`config.mk`:
```
export PLATFORM = asap7
export DESIGN_NAME = collatz_host_seq
export DESIGN_NICKNAME = d
export VERILOG_FILES = /design/src/rtl/collatz_host_seq.sv
export SDC_FILE = /design/constraint.sdc
export NUM_CORES = 1
export LEC_CHECK = 0
export ABC_AREA = 1
export BUFFER_PORTS_ARGS = -buffer_cell BUFx2_ASAP7_75t_R
export CORE_ASPECT_RATIO = 1.2
export CORE_MARGIN = 1.5
export CORE_UTILIZATION = 40
export CORNER = TC
export CTS_CLUSTER_SIZE = 10
export DETAILED_ROUTE_END_ITERATION = 12
export PLACE_DENSITY = 0.68
export REMOVE_ABC_BUFFERS = 1
export SETUP_SLACK_MARGIN = 40.0
export SYNTH_ARGS = -nofsm -noshare
export SYNTH_HDL_FRONTEND = slang
export SYNTH_SLANG_ARGS = --single-unit
```
`constraint.sdc`:
```
# times in ps, capacitances in fF
create_clock -name clk -period 395 [get_ports clk]
set_input_delay 39.5 -clock clk [delete_from_list [all_inputs] [get_ports clk]]
set_output_delay 39.5 -clock clk [all_outputs]
set_load 5 [all_outputs]
```
`src/rtl/collatz_host_seq.sv`:
```
// Host sequencer for the Collatz core pin protocol: writes a start value
// byte-wise, pulses GO, waits for COMPUTE to finish, reads back the result.
// Ports: clk/reset (sync, active-high); cmd_* start-value handshake;
// res_* result handshake; core_* pin-level link to the accelerator core.
module collatz_host_seq #(
  parameter int START_BYTES = 18,
  parameter int TIMEOUT_W = 24,
  parameter logic [TIMEOUT_W-1:0] TIMEOUT_CYCLES = 24'h10_0000
) (
  input  logic                     clk,
  input  logic                     reset,
  input  logic                     cmd_valid,
  output logic                     cmd_ready,
  input  logic [8*START_BYTES-1:0] cmd_start,
  output logic                     res_valid,
  input  logic                     res_ready,
  output logic [15:0]              res_orbit_len,
  output logic [15:0]              res_path_h16,
  output logic                     res_timeout,
  output logic [7:0]               core_ui_in,
  output logic [7:0]               core_uio_in,
  input  logic [7:0]               core_uo_out,
  input  logic [7:0]               core_uio_out,
  input  logic [7:0]               core_uio_oe
);

  typedef enum logic [2:0] {
    S_IDLE,
    S_WRITE,
    S_GO,
    S_WAIT_ENTER,
    S_WAIT_DONE,
    S_READ,
    S_RESULT
  } state_t;

  localparam logic [4:0] LAST_IDX = 5'(START_BYTES - 1);
  localparam logic [TIMEOUT_W-1:0] WD_LAST =
    TIMEOUT_CYCLES - {{(TIMEOUT_W-1){1'b0}}, 1'b1};

  state_t state, state_d;
  logic [8*START_BYTES-1:0] start_q;
  logic [4:0] idx;
  logic [2:0] rcnt;
  logic [TIMEOUT_W-1:0] wdog;
  logic [15:0] orbit_q;
  logic [15:0] path_q;
  logic tmo_q;
  logic in_compute;
  logic wd_hit;

  // Busy status is debug-only; completion is judged from the oe bit.
  logic unused_ok;
  assign unused_ok = ^{core_uio_out, core_uio_oe[6:0]};

  assign in_compute = core_uio_oe[7];
  assign wd_hit = (wdog == WD_LAST);

  assign res_orbit_len = orbit_q;
  assign res_path_h16 = path_q;
  assign res_timeout = tmo_q;

  always_comb begin
    state_d = state;
    cmd_ready = 1'b0;
    res_valid = 1'b0;
    core_uio_in = 8'h00;
    core_ui_in = 8'h00;
    unique case (state)
      S_IDLE: begin
        cmd_ready = !in_compute;
        if (cmd_valid && cmd_ready) state_d = S_WRITE;
      end
      S_WRITE: begin
        core_uio_in = {3'b100, idx};
        core_ui_in = start_q[{idx, 3'b000} +: 8];
        if (idx == LAST_IDX) state_d = S_GO;
      end
      S_GO: begin
        core_uio_in = 8'h40;
        state_d = S_WAIT_ENTER;
      end
      S_WAIT_ENTER: begin
        if (in_compute) state_d = S_WAIT_DONE;
        else if (wd_hit) state_d = S_RESULT;
      end
      S_WAIT_DONE: begin
        if (!in_compute) state_d = S_READ;
        else if (wd_hit) state_d = S_RESULT;
      end
      S_READ: begin
        unique case (rcnt)
          3'd0: core_uio_in = 8'h00;
          3'd1: core_uio_in = 8'h01;
          3'd2: core_uio_in = 8'h20;
          3'd3: core_uio_in = 8'h21;
          default: core_uio_in = 8'h00;
        endcase
        if (rcnt == 3'd4) state_d = S_RESULT;
      end
      S_RESULT: begin
        res_valid = 1'b1;
        if (res_ready) state_d = S_IDLE;
      end
      default: state_d = S_IDLE;
    endcase
  end

  always_ff @(posedge clk) begin
    if (reset) begin
      state <= S_IDLE;
      start_q <= '0;
      idx <= '0;
      rcnt <= '0;
      wdog <= '0;
      orbit_q <= '0;
      path_q <= '0;
      tmo_q <= 1'b0;
    end else begin
      state <= state_d;
      unique case (state)
        S_IDLE: begin
          if (cmd_valid && cmd_ready) begin
            start_q <= cmd_start;
            idx <= '0;
          end
        end
        S_WRITE: idx <= idx + 5'd1;
        S_GO: begin
          wdog <= '0;
          rcnt <= '0;
        end
        S_WAIT_ENTER, S_WAIT_DONE: begin
          wdog <= wdog + {{(TIMEOUT_W-1){1'b0}}, 1'b1};
          if (state_d == S_RESULT) begin
            tmo_q <= 1'b1;
            orbit_q <= '0;
            path_q <= '0;
          end
        end
        S_READ: begin
          rcnt <= rcnt + 3'd1;
          // Read data lags its address by one cycle.
          unique case (rcnt)
            3'd0: tmo_q <= 1'b0;
            3'd1: orbit_q[7:0] <= core_uo_out;
            3'd2: orbit_q[15:8] <= core_uo_out;
            3'd3: path_q[7:0] <= core_uo_out;
            3'd4: path_q[15:8] <= core_uo_out;
            default: ;
          endcase
        end
        default: ;
      endcase
    end
  end

endmodule
```
==> reports/metrics.yaml, run 1 <==
gr-usage-m4: 0.0246
worstPathCellList: "BUFx3, NOR2x2, BUFx6f, AO221x1, OA21x2, OA21x2, OAI21x1, AOI21x1, BUFx3"
finalWorstSetupSlack_ps: -18.1
cts_buffers: 25
whs_path_depth: 4
crit_fanout: 5
violations: "negative setup slack"
dieArea_sq_um: 523
portBuffers: 207
grt_pass1_vias: 12500
cp_num_cells: 9
via_count: 13100
drt_iter0_drc: 249
grt-busiest-layer: "M2"
cts_sinks: 212
die_w_um: 21.1
clkSlewWorstSetupHoldPaths_ps: 12
drv_slew: 0
worstSkewPairLatency_ps: 94
grt_usage: 0.0917
drt-total-wl_um: 4090
reg2reg_from: "state[0]"
startpoint: "idx[0]"
syn_area_sq_um: 158
routedLengthm2_um: 1510
ios: 223
grt_pass1_wl_um: 6350
crit_required_ps: 356
cp_slowest_cell: "DFFHQNx2"
wire_per_inst_um: 2.19
power_density_nw_per_um2: 8000
worstMarginPinSlew_ps: 198
crit_end: "core_ui_in[4]"
final_cells: 1867
synthDistinctLibCells: 33
timing.critical_path.to_type: "output port"
ys_dominant_reg_cell: "DFFHQNx1"
viasPerCell: 6.99
grt_start_max_net_pins: 106
slowest_delay_ps: 72
antenna_cells: 0
grt.overflow.total: 0
rows: 80
nNetsFinal: 1869
dpl.hpwl_um: 2650
wl_m4_um: 362
ys_async_sr_fraction: 0
grtUsagem3: 0.198
reg2reg_depth: 7
p_leak_nw: 196
grt_setup_unrepaired: "true"
hold_path_class: "in -> reg"
hold_viol_final: 0
drtAntennaViolNets: 0
setup_violations: 8
first_pass_iters: 4
fin_skew_ps: 9.74
outcome: "finished with violations"
synth_area_per_cell_sq_um: 0.129
cts_tree: "done"
core_area_sq_um: 391
r2r_end: "start_q[66]"
grtUsagem2: 0.198
arrival_ps: 374
critPathTopFamily: "compound AO/OA/AOI/OAI gates"
place_inst: 1531
pre_cts_slack_ps: 46.6
fmax_mhz: 2420
tns_ps: -110
ys_warn_count: 1
fin_crit_ps: 413
crit_type: "reg -> out"
irDropWorstVdd_mv: 3.49
finalCritPeriodShare: 1.05
cts_buffer_depth: 3
root_buffer: "BUFx8"
netlist_instances: 1222
maxSlewHeadroom: 0.382
place.gp.congestion: 0.557
cp-start-kind: "flop"
cp_num_buf_inv: 3
drc: 0
reg2reg_slack_ps: 40
die_y_um: 24.8
cts_htree_levels: 1
yosys_register_bits: 212
yosysSeqAreaShare: 0.392
max-cap-violations: 0
syn2layout_area_growth_pct: 31.1
nFillCells: 1853
initial_utilization: 0.404
wl_m3_um: 2060
drive_gt1_frac: 0.508
-- timing repair --
| action | 4_1_cts | 5_1_grt |
|---|---|---|
| hold endpoints to repair | 161 | 5 |
| pin swaps | 7 | 7 |
| hold buffers | 270 | 5 |
| cloned | 1 | 0 |
| endpoints found under the setup margin | 15 | 86 |
| setup buffers | 17 | 6 |
| resized for setup | 42 | 14 |
-- routing by layer --
layer,share of wire,vias up
M4,0.088,134
M3,0.50,706
M6,0,0
M2,0.37,7058
M1,-,5153
M5,0.037,0
M7,0,-
-- worst min-delay path by stage --
stage	slack (ps)	endpoint	startpoint
final	3	start_q[116]	cmd_start[116]
after global routing	0.2	start_q[29]	cmd_start[29]
after CTS	0.2	start_q[140]	cmd_start[140]
after detailed placement	56	res_timeout	res_timeout
after global placement	55	res_timeout	res_timeout
after floorplan	34	idx[0]	reset
-- registers in the layout (all words and copies together), names as in the netlist --
| register | cells |
|---|---|
| idx | 5 |
| rcnt | 3 |
| res_orbit_len | 16 |
| res_path_h16 | 16 |
| res_timeout | 1 |
| start_q | 144 |
| state | 3 |
| wdog | 24 |
-- cells in the mapped netlist, types with 18 or more instances --
cell type / number / area, sq um
DFFHQNx1: 212 / 61.8
NAND2x1: 141 / 12.3
INVx1: 131 / 5.73
OA211x2: 117 / 13.6
OA21x2: 112 / 11.4
BUFx2: 86 / 6.27
AO21x1: 77 / 6.74
NOR2x1: 67 / 5.86
AOI21x1: 56 / 6.53
OAI21x1: 56 / 6.53
AOI221x1: 26 / 5.31
OR3x1: 21 / 1.84
OR4x1: 20 / 2.04
AND2x2: 18 / 1.57
-- metrics by stage --
step                hold WS [ps]  power [mW]  instance area [sq um]  utilization
floorplan                   34.2       0.877                    150            -
global placement            54.9       0.915                    174        0.446
global route               0.169        1.70                    207        0.530
CTS                        0.159        1.66                    205        0.526
finish                      3.47        1.66                    207        0.530
detailed placement          55.7       0.915                    174        0.446
-- power by group --
part           internal [mW]  switching [mW]  total, mW
logic                  0.139           0.109      0.248
clock network          0.433           0.269      0.701
registers              0.686          0.0205      0.706
-- area by class of cell --
| type | instances | area (sq um) | area share |
|---|---|---|---|
| clock buffers | 35 | 8.31 | 0.0402 |
| multi-input cells | 776 | 82.7 | 0.399 |
| well taps | 160 | 4.67 | 0.0225 |
| flip-flops and latches | 212 | 61.9 | 0.299 |
| clock inverters | 2 | 0.467 | 0.00225 |
| inverters | 137 | 6.28 | 0.0304 |
| repair buffers | 545 | 42.7 | 0.206 |
-- logic make-up after synthesis --
group,share of synthesized area
AO/OA/AOI/OAI,0.330
AND/OR/NAND/NOR,0.190
buffers and inverters,0.0881
flip-flops,0.392
-- tightest hold or removal path, stage by stage --
cell,delay (ps)
BUFx2,15
BUFx2,17
OA21x2,22
OA21x2,16
-- layout by cell type (no fill, tap or decap), types with 16 or more instances in the layout --
cell / synthesis / final
NOR2x1: 67 / 64
AOI221x1: 26 / 26
OAI21x1: 56 / 56
AO21x1: 77 / 77
DFFHQNx1: 212 / 207
BUFx3: 3 / 45
BUFx16f: 0 / 23
OA211x2: 117 / 117
OR3x1: 21 / 20
OA21x2: 112 / 112
OR4x1: 20 / 20
NAND3x1: 17 / 17
AND2x2: 18 / 18
AOI21x1: 56 / 56
NAND2x1: 141 / 137
BUFx2: 86 / 486
AND3x1: 16 / 16
INVx1: 131 / 121
BUFx6f: 7 / 17
Note: power is estimated with default switching activity, not from simulation.
==> inputs of run 2 (changes only) <==
==> constraint.sdc (replaced) <==
# times in ps, capacitances in fF
create_clock -name clk -period 395 [get_ports clk]
set_input_delay 39.5 -clock clk [delete_from_list [all_inputs] [get_ports clk]]
set_output_delay 39.5 -clock clk [all_outputs]
set_load 1 [all_outputs]
==> run 2 against run 1 <==
  * The flow still finishes with violations (negative setup slack)
  * Critical path depth stayed put
  * Utilization is 0.21 points higher
  * Count of clock-buffer cells in the layout is 1 lower
  * Sequential power hardly changed
  * Power hardly changed
  * Routed wire length is 4.4% higher
  * Clock skew is 0.51 ps higher
  * Via count is 0.64% higher
  * Critical path type unchanged
  * Largest cell class unchanged
==> reports/metrics.yaml, run 2 (synthesis results as in run 1) <==
worstMarginPinSlew_ps: 195
grt_start_max_net_pins: 58
mostFrequentLayoutCells: "BUFx2, DFFHQNx1, NAND2x1"
hold_viol_final: 0
regMostFlops: "start_q"
grt.overflow.total: 0
outcome: "finished with violations"
final_util: 0.532
grt_pass1_wl_um: 6480
antenna_cells: 0
whs_ps: 4.57
cts_htree_levels: 1
p_leak_nw: 199
finalPower_mw: 1.66
core_area_sq_um: 391
die_y_um: 24.8
maxSlewHeadroom: 0.390
finalCritPeriodShare: 1.03
wl_m4_um: 397
fin_crit_ps: 406
crit_required_ps: 356
power_density_nw_per_um2: 7970
wl_m3_um: 2170
largestRegisters: "start_q (144), wdog (24)"
dpl.hpwl_um: 2670
finalWorstSetupSlack_ps: -10.6
first_pass_iters: 4
pre_cts_slack_ps: 42.0
portBuffers: 207
cp_num_buf_inv: 3
drt-total-wl_um: 4270
routedLengthm2_um: 1550
fmax_mhz: 2470
cts_buffer_depth: 3
cp-start-kind: "flop"
finalInstanceArea_sq_um: 208
violations: "negative setup slack"
cts_sinks: 212
slowest_delay_ps: 74
largest_reg_flops: 144
cts_buffers: 25
crit_fanout: 6
place_inst: 1528
irDropWorstVdd_mv: 4.86
viasPerCell: 7.01
cts_tree: "done"
grt_pass1_vias: 12600
arrival_ps: 366
worstSkewPairLatency_ps: 94
crit_top_cell: "OA21x2"
die_w_um: 21.1
worstPathCellList: "BUFx16f, NOR2x2, BUFx6f, AO221x1, OA21x2, OA21x2, OAI21x1, AOI21x1, BUFx3"
timing.critical_path.to_type: "output port"
nNetsFinal: 1876
clkSlewWorstSetupHoldPaths_ps: 12
dieArea_sq_um: 523
crit_type: "reg -> out"
rows: 80
syn2layout_area_growth_pct: 31.6
wire_per_inst_um: 2.28
drtAntennaViolNets: 0
drc: 0
grt_usage: 0.0940
grt_setup_unrepaired: "true"
drt_iter0_drc: 225
ios: 223
tns_ps: -50.2
drv_slew: 0
place.gp.congestion: 0.550
cp_slowest_cell: "DFFHQNx2"
final_cells: 1873
fin_skew_ps: 10.3
critPathTopFamily: "compound AO/OA/AOI/OAI gates"
via_count: 13100
nFillCells: 1840
layout_commonest_cell: "BUFx2"
drive_gt1_frac: 0.505
initial_utilization: 0.404
setup_violations: 8
dpl_cell_area_sq_um: 174
root_buffer: "BUFx8"
hold_path_class: "in -> reg"
max-cap-violations: 0
==> run 2: path summary, 6_finish.rpt <==
path / cells past startpoint / start / endpoint / slack, ps
worst max-delay path: 9 / idx[0] / core_ui_in[4] / -11
worst min-delay path: 4 / cmd_start[24] / start_q[24] / 5
worst max register to register: 14 / idx[0] / res_path_h16[0] / 26
worst min register to register: 1 / res_timeout / res_timeout / 53
==> run 2: worst register-to-register path, stage delays in order, from the launching register on <==
cell and delay (ps):
DFFHQNx2 74, INVx3 22, BUFx3 22, BUFx4f 21, BUFx12f 24, AND2x2 25, NAND2x1 11, NAND2x1 15
AOI21x1 14, BUFx3 23, OAI21x1 24, BUFx3 27, BUFx6f 19, NAND3x1 11, AOI21x1 13
==> run 2: per-layer routing <==
layer  vias up  share of wire  track usage
M7           -              0            0
M6           0              0            0
M5           0          0.036       0.0231
M4         133          0.093       0.0265
M3         723           0.51        0.207
M2        7112           0.36        0.198
M1        5166              -            -
==> run 2: layout make-up <==
| cell class | count | area, sq um | share of cell area |
|---|---|---|---|
| Multi-Input combinational cell | 776 | 82.4 | 0.396 |
| Sequential cell | 212 | 61.9 | 0.298 |
| Timing Repair Buffer | 552 | 43.9 | 0.211 |
| Clock buffer | 34 | 8.24 | 0.0396 |
| Inverter | 137 | 6.25 | 0.0301 |
| Tap cell | 160 | 4.67 | 0.0225 |
| Clock inverter | 2 | 0.467 | 0.00225 |
==> run 2: what timing repair did <==
action,in CTS,in global routing
gates cloned,7,6
setup buffers,15,8
pin swaps,10,12
endpoints found under the setup margin,16,46
hold endpoints to repair,161,2
resized for setup,46,20
hold buffers,271,2
==> run 2: where the power goes <==
part | internal (mW) | switching (mW) | total (mW)
clock | 0.430 | 0.267 | 0.698
sequential | 0.686 | 0.0205 | 0.706
combinational | 0.143 | 0.109 | 0.253
total | 1.26 | 0.397 | 1.66
==> inputs of run 3 (changes only) <==
Settings changed: RECOVER_POWER set to 100.
==> run 3 against run 2 <==
  * The run still ends with negative setup slack unresolved
  * Non-clock buffer count unchanged
  * Clock power about the same
  * Combinational power about the same
  * Setup slack got worse by 2.8 ps
  * Fmax decreased by 0.69%
  * Power decreased by 0.11%
  * Sequential power about the same
  * Via count increased by 0.61%
  * Critical path depth unchanged
==> reports/metrics.yaml, run 3 (synthesis results as in run 1) <==
outcome: "finished with violations"
finalCritPeriodShare: 1.03
mostFrequentLayoutCells: "BUFx2, DFFHQNx1, NAND2x1"
reg2reg_depth: 11
drc: 0
core_area_sq_um: 391
cts_htree_levels: 1
hold_path_class: "in -> reg"
whs_path_depth: 4
hold_end: "start_q[24]"
arrival_ps: 369
dpl_cell_area_sq_um: 174
first_pass_iters: 4
ios: 223
power_density_nw_per_um2: 8000
grt.overflow.total: 0
dpl.hpwl_um: 2670
fmax_mhz: 2450
maxSlewHeadroom: 0.383
hold_viol_final: 0
viasPerCell: 7.05
largest_reg_flops: 144
grt_start_max_net_pins: 58
max-cap-violations: 0
nNetsFinal: 1876
fin_crit_ps: 408
timing.critical_path.to_type: "output port"
root_buffer: "BUFx8"
worstMarginPinSlew_ps: 197
dieArea_sq_um: 523
cts_buffer_depth: 3
syn2layout_area_growth_pct: 31.0
crit_required_ps: 356
cts_tree: "done"
hp-start: "cmd_start[24]"
worstSkewPairLatency_ps: 94
pre_cts_slack_ps: 42.0
p_leak_nw: 196
place_inst: 1528
drt-total-wl_um: 4270
die_w_um: 21.1
fin_skew_ps: 10.1
cts_sinks: 212
irDropWorstVdd_mv: 4.95
crit_type: "reg -> out"
portBuffers: 207
reg2reg_slack_ps: -8
via_count: 13200
cts_buffers: 25
crit_fanout: 6
grt_pass1_wl_um: 6480
reg2reg_from: "state[2]"
clkSlewWorstSetupHoldPaths_ps: 11
largestRegisters: "start_q (144), wdog (24)"
rows: 80
nFillCells: 1856
wire_per_inst_um: 2.28
multiInputGateArea_sq_um: 82.2
regMostFlops: "start_q"
drt_iter0_drc: 226
die_y_um: 24.8
place.gp.congestion: 0.550
initial_utilization: 0.404
drive_gt1_frac: 0.501
r2r_end: "res_path_h16[2]"
finalInstanceArea_sq_um: 207
final_cells: 1873
finalWorstSetupSlack_ps: -13.4
grt_usage: 0.0940
antenna_cells: 0
setup_violations: 19
drv_slew: 0
grt_pass1_vias: 12600
whs_ps: 4.61
cp-start-kind: "flop"
grt_setup_unrepaired: "true"
layout_commonest_cell: "BUFx2"
drtAntennaViolNets: 0
violations: "negative setup slack"
regArea_sq_um: 61.9
==> run 3: how the worst max path moves through the flow <==
stage / start / cells past startpoint / slack (ps) / end
detailed placement: idx[0] / 9 / 42 / core_ui_in[4]
global route: idx[0] / 9 / -25 / core_ui_in[4]
CTS: idx[0] / 9 / -15 / core_ui_in[4]
finish: idx[0] / 9 / -13 / core_ui_in[4]
floorplan: state[1] / 7 / -559 / idx[0]
global placement: idx[0] / 9 / 41 / core_ui_in[6]
==> run 3: through the flow <==
| stage | util | power [mW] | setup TNS [ps] |
|---|---|---|---|
| 6_report | 0.529 | 1.65 | -112 |
| 5_1_grt | 0.529 | 1.69 | -559 |
| 3_3_place_gp | 0.445 | 0.912 | 0 |
| 3_5_place_dp | 0.445 | 0.913 | 0 |
| 2_1_floorplan | - | 0.874 | -61536 |
| 4_1_cts | 0.527 | 1.66 | -74.4 |
==> run 3: routing by layer <==
layer / up-vias / GRT usage / routed length [um]
M1: 5166 / - / -
M2: 7175 / 0.198 / 1560
M3: 736 / 0.207 / 2160
M4: 137 / 0.0265 / 395
M5: 0 / 0.0231 / 156
M6: 0 / 0 / 0
M7: - / 0 / 0
==> run 3: final cells by class <==
class / count / area share
multi-input combinational: 776 / 0.398
sequential: 212 / 0.299
timing repair buffer: 552 / 0.209
clock buffer: 34 / 0.0398
inverter: 137 / 0.0298
tap: 160 / 0.0226
clock inverter: 2 / 0.00226
==> run 3: where the power goes <==
part | internal, mW | switching [mW]
registers | 0.686 | 0.0205
clock network | 0.430 | 0.267
logic | 0.142 | 0.109
==> run 3: worst max-delay path: stages, from the launching register on <==
cell      delay [ps]
DFFHQNx2          74
BUFx16f           31
NOR2x2            18
BUFx6f            25
AO221x1           28
OA21x2            21
OA21x2            22
OAI21x1           12
AOI21x1           20
BUFx3             23
==> run 3: timing repair <==
| item | CTS | global route |
|---|---|---|
| pin swaps | 10 | 12 |
| endpoints found under the setup margin | 16 | 46 |
| gates cloned | 7 | 6 |
| hold buffers | 271 | 2 |
| setup buffers | 15 | 8 |
| resized for setup | 46 | 20 |
| hold endpoints to repair | 161 | 2 |
